==> src/rtl/cci_mpf_csr_event_ctrs.sv <==
// cci_mpf_csr_event_ctrs
//
// Event counter bank for the MPF CSR manager. Each event input drives a
// saturating counter with a sticky overflow flag. Counters are read through a
// fixed two-stage pipeline (no backpressure) and cleared individually or all
// at once. A clear wins over a same-cycle event on the same counter, and a read
// always observes the state from before the current edge's update.

module cci_mpf_csr_event_ctrs #(
  parameter int N_EVENTS  = 13,
  parameter int CTR_WIDTH = 48,
  parameter int IDX_W     = (N_EVENTS > 1) ? $clog2(N_EVENTS) : 1
) (
  input  logic                clk,
  input  logic                reset_n,

  input  logic [N_EVENTS-1:0] ev_in,
  input  logic                ev_enable,

  input  logic                clr_valid,
  input  logic                clr_all,
  input  logic [IDX_W-1:0]    clr_idx,

  input  logic                rd_valid,
  input  logic [IDX_W-1:0]    rd_idx,
  input  logic [8:0]          rd_tid,

  output logic                rsp_valid,
  output logic [63:0]         rsp_data,
  output logic [8:0]          rsp_tid,
  output logic                rsp_err
);

  typedef logic [CTR_WIDTH-1:0] ctr_t;

  localparam ctr_t CTR_MAX = '1;
  localparam ctr_t CTR_ONE = ctr_t'(1);

  // Counter state
  ctr_t                cnt_q [N_EVENTS];
  logic [N_EVENTS-1:0] ovf_q;

  // Per-counter clear decode
  logic [N_EVENTS-1:0] clr_hit;

  // Read-side selection of the pre-update counter state
  logic [63:0]         rd_word;
  logic                rd_err;

  // Read pipeline stage 1
  logic                s1_valid;
  logic [63:0]         s1_data;
  logic [8:0]          s1_tid;
  logic                s1_err;

  // Decode which counters a clear request targets; an out-of-range clr_idx
  // matches no counter and so has no effect.
  always_comb begin
    // NOTE: every always_comb output gets a default before any conditional
    // assignment, otherwise an unassigned path infers a latch.
    clr_hit = '0;
    for (int i = 0; i < N_EVENTS; i++) begin
      clr_hit[i] = clr_valid && (clr_all || (int'(clr_idx) == i));
    end
  end

  // Saturating counters with sticky overflow; clear has priority over events.
  always_ff @(posedge clk or negedge reset_n) begin
    if (!reset_n) begin
      // NOTE: the counter array is architectural state with a defined reset
      // value, so it is reset explicitly here rather than inferred as a RAM.
      for (int i = 0; i < N_EVENTS; i++) begin
        cnt_q[i] <= '0;
      end
      ovf_q <= '0;
    end else begin
      for (int i = 0; i < N_EVENTS; i++) begin
        if (clr_hit[i]) begin
          cnt_q[i] <= '0;
          ovf_q[i] <= 1'b0;
        end else if (ev_enable && ev_in[i]) begin
          if (cnt_q[i] == CTR_MAX) begin
            ovf_q[i] <= 1'b1;
          end else begin
            // NOTE: sequential state uses non-blocking assignment so every
            // counter samples the same pre-edge values regardless of order.
            cnt_q[i] <= cnt_q[i] + CTR_ONE;
          end
        end
      end
    end
  end

  // Format the addressed counter as a 64-bit CSR word; out-of-range reads
  // select nothing and return zero with the error flag set.
  always_comb begin
    rd_err  = int'(rd_idx) >= N_EVENTS;
    rd_word = '0;
    for (int i = 0; i < N_EVENTS; i++) begin
      if (int'(rd_idx) == i) begin
        rd_word[CTR_WIDTH-1:0] = cnt_q[i];
        rd_word[63]            = ovf_q[i];
      end
    end
  end

  // Stage 1: capture the read result from the current (pre-update) state.
  always_ff @(posedge clk or negedge reset_n) begin
    if (!reset_n) begin
      s1_valid <= 1'b0;
      s1_data  <= '0;
      s1_tid   <= '0;
      s1_err   <= 1'b0;
    end else begin
      s1_valid <= rd_valid;
      if (rd_valid) begin
        s1_data <= rd_word;
        s1_tid  <= rd_tid;
        s1_err  <= rd_err;
      end
    end
  end

  // Stage 2: response strobe; payload holds its last value between strobes.
  always_ff @(posedge clk or negedge reset_n) begin
    if (!reset_n) begin
      rsp_valid <= 1'b0;
      rsp_data  <= '0;
      rsp_tid   <= '0;
      rsp_err   <= 1'b0;
    end else begin
      rsp_valid <= s1_valid;
      if (s1_valid) begin
        rsp_data <= s1_data;
        rsp_tid  <= s1_tid;
        rsp_err  <= s1_err;
      end
    end
  end

endmodule

==> config.mk <==
export PLATFORM = asap7
export DESIGN_NAME = cci_mpf_csr_event_ctrs
export DESIGN_NICKNAME = d
export VERILOG_FILES = /design/src/rtl/cci_mpf_csr_event_ctrs.sv
export SDC_FILE = /design/constraint.sdc
export NUM_CORES = 2
export LEC_CHECK = 0
export BUFFER_PORTS_ARGS = -buffer_cell BUFx3_ASAP7_75t_R
export CORE_ASPECT_RATIO = 0.9
export CORE_MARGIN = 1
export CORE_UTILIZATION = 40
export CORNER = BC
export CTS_BUF_LIST = BUFx8_ASAP7_75t_R
export DETAILED_ROUTE_END_ITERATION = 10
export HOLD_SLACK_MARGIN = 2.0
export MAX_ROUTING_LAYER = M5
export SLEW_MARGIN = 20
export SYNTH_ARGS = -nofsm -noshare
export SYNTH_HDL_FRONTEND = slang
export SYNTH_SLANG_ARGS = --single-unit
==> constraint.sdc <==
# times in ps, capacitances in fF
create_clock -name clk -period 660 [get_ports clk]
set_input_delay 66 -clock clk [delete_from_list [all_inputs] [get_ports clk]]
set_output_delay 66 -clock clk [all_outputs]
set_load 2 [all_outputs]
==> impl_results.md <==
- First-pass GRT wire length: approximately 25000 um
- Startpoint class of the critical path: register
- Clk root buf: BUFx8
- Fmax: about 2600 MHz
- P_leak: 0.3204 uW
- Design area: roughly 700 um2
- Worst path arrival time: 441 ps
- Post-route minimum period: 378.4 ps
- DR WL M3: ~8200 um
- Worst-margin pin slew: 253.9 ps
- Required @ worst endpoint: ~720 ps
- Layout Utilization: 0.4434
- Max Slew Vio Count: 0
- Vias in the first global route: between 30k and 40k
- Placer Congestion: 0.6870
- Hold_buf cts: 12
- Flop-to-flop setup slack: 282 ps
- Worst Hold End: s1_valid
- CTS sink count: between 700 and 800
- Share of post-route cells with drive strength above 1: 0.2586
- Syn Area/Cell: 0.1544 um2
- Iter 0 DRT Violations: 1225
- Post-Place Worst Slack: roughly 290 ps
- Routed wl M4: about 1800 um
- Max layer used: M5
- Via count: roughly 46k
- Total power: 2934 uW
- Total CTS buffers: approximately 90
- # resized after CTS: 0
- Unrepaired setup endpoints after global routing: no
- Area of the multi-input gates: roughly 310 um2
- Worst-path clk slew: ~12 ps
- Register area: 287.0 um2
- Primary FF master, synth: DFFASRHQNx1
- CTS tree: done
- IO Pins: ~110
- VDD IR max: 0.001807 V
- Critical R2R Capture: cnt_q[325]
- Buffers on Ports: 95
- Hold path startpoint: rd_valid
- Final WS setup: 281.6 ps
- Rows: 138
- Endpoints failing setup: 0
- Synth Warn #: 1
- Worst hold path type: input port to register
- Worst R2R Path Depth: 7
- Worst reg2reg startpoint: cnt_q[288]
- Max-cap violations: 0
- Synth cell types: 39
- Final HPWL DP: 12640 um
- Post-synthesis sequential area ratio: 0.4611
- Worst-skew pair later-pin latency: about 79 ps
- NumNets Final: slightly below 5k
- H-tree levels: 3
- Die span in y: 39.42 um
- Critical Path End Type: register
- Die W: 43.58 um
- Routed M2 length: about 6700 um
- Via density: a little under 9
- Clk_skew: between 7 and 8 ps
- Die ar.: ~1700 um2
- Setup TNS: 0 ps
- Gr usage total: 0.1509
- Gate count of the mapped netlist: approximately 4.0k
- Crit Path Class: register to register
- WL final: ~17000 um
- Global route total overflow: 0
- PwrDens: ~4300 nW/um2
- Hold Vio Cnt, Final: 0
- Post-CTS setup buffers: 0
- Residual DRC: 0
- Inserted Diodes: 0
- FILL cells: about 7.7k
- Yosys reg bits: between 700 and 800
- Drt pass-1 iters: 4
- Pin count of the biggest net entering global routing: slightly below 100
- Synth Cell Area: around 620 um2
- Hold path cells: 2
- Initial core utilization: 0.4022
- Fraction of registers with async set or reset after synthesis: 1.000
- Routed wire per std cell: between 3 and 4 um
- Synthesis-to-finish area growth: 10.22%
- Final period util: 0.5733
- Final ANT Viol Nets: 0
- Slew Limit Headroom: 0.2064
- Outcome: completed
- Most frequent cells in the layout: DFFASRHQNx1 (757), TIEHIx1 (757), AND3x1 (377)
- Area post-placement: around 660 um2
- Worst-path fanout max: 23
- Clk buf depth: 3
- Core Area: ~1500 um2
logic make-up (layout without fill, tap and decap cells):
kind of cell	count (synthesis)	after routing	share of synthesized area
compound gates	954	954	0.1905
xor+xnor	183	183	0.04716
buf+inv	392	461	0.03990
flops	757	757	0.4611
other cells	2	772	0.0001406
simple gates	1742	1742	0.2612
flip-flops by register name, summed over array words and instances, names as in the netlist:
register	count
cnt_q	624
rsp_data	49
s1_err	1
rsp_tid	9
s1_tid	9
ovf_q	13
s1_data	49
rsp_err	1
s1_valid	1
rsp_valid	1
critical path: stages, from the launching register on:
cell and delay (ps):
DFFASRHQNx1 60, OR3x1 39, OR5x1 61, OR4x1 42, OAI21x1 62, OR5x1 46
XOR2x2 32, AND2x2 14
metal layers:
| metal | global-route usage | vias to the layer above |
|---|---|---|
| M1 | - | 15590 |
| M2 | 0.2970 | 26950 |
| M3 | 0.2232 | 3144 |
| M4 | 0.02783 | 316 |
| M5 | 0.02259 | 0 |
| M6 | - | 0 |
| M7 | - | - |
metrics by stage:
stage	hold slack (ps)	std cells
2_1_floorplan	37.28	4800
3_3_place_gp	38.39	5025
3_5_place_dp	39.22	5028
4_1_cts	2.193	5204
5_1_grt	3.021	5215
6_report	10.79	5215
area by class of cell:
cell class,count,area share
multi-input cells,2879,0.4526
flip-flops and latches,757,0.4183
tie cells,772,0.04922
clock buffers,111,0.02831
repair buffers,159,0.02329
well taps,346,0.01471
inverters,138,0.008863
clock inverters,53,0.004676
Yosys cell counts, types with 42 or more instances:
library cell  count  area, um2
AND2x2          195      17.06
AND3x1          377      32.98
AO21x1           67      5.861
AO22x1           81      10.63
AOI21x1          57      6.648
AOI22x1          49      7.144
BUFx2           247      18.01
DFFASRHQNx1     757      287.0
INVx1           138      6.036
NAND2x1         260      22.74
NOR2x1           74      6.474
NOR3x1           42      6.736
OA211x2          95      11.08
OA21x2          167      17.04
OA222x2          49      8.573
OA22x2          147      21.43
OAI21x1         217      25.31
OR2x2           117      10.24
OR3x1           301      26.33
OR4x1           269      27.45
OR5x1            89      10.38
XOR2x2          153      24.54
worst max path at each step:
stage | start | endpoint | cells after the start
5_1_grt | cnt_q[288] | cnt_q[325] | 7
3_5_place_dp | rd_idx[2] | s1_data[37] | 7
4_1_cts | cnt_q[288] | cnt_q[325] | 7
3_3_place_gp | rd_idx[2] | s1_data[37] | 7
6_report | cnt_q[288] | cnt_q[325] | 7
2_1_floorplan | cnt_q[1] | cnt_q[22] | 9
power by group:
group | switching [uW] | internal [uW] | total [uW]
Clock | 671 | 780 | 1450
Combinational | 233 | 125 | 358
Sequential | 47.9 | 1080 | 1120
Total | 952 | 1980 | 2930
No activity file was read; power rests on OpenSTA's default activity.
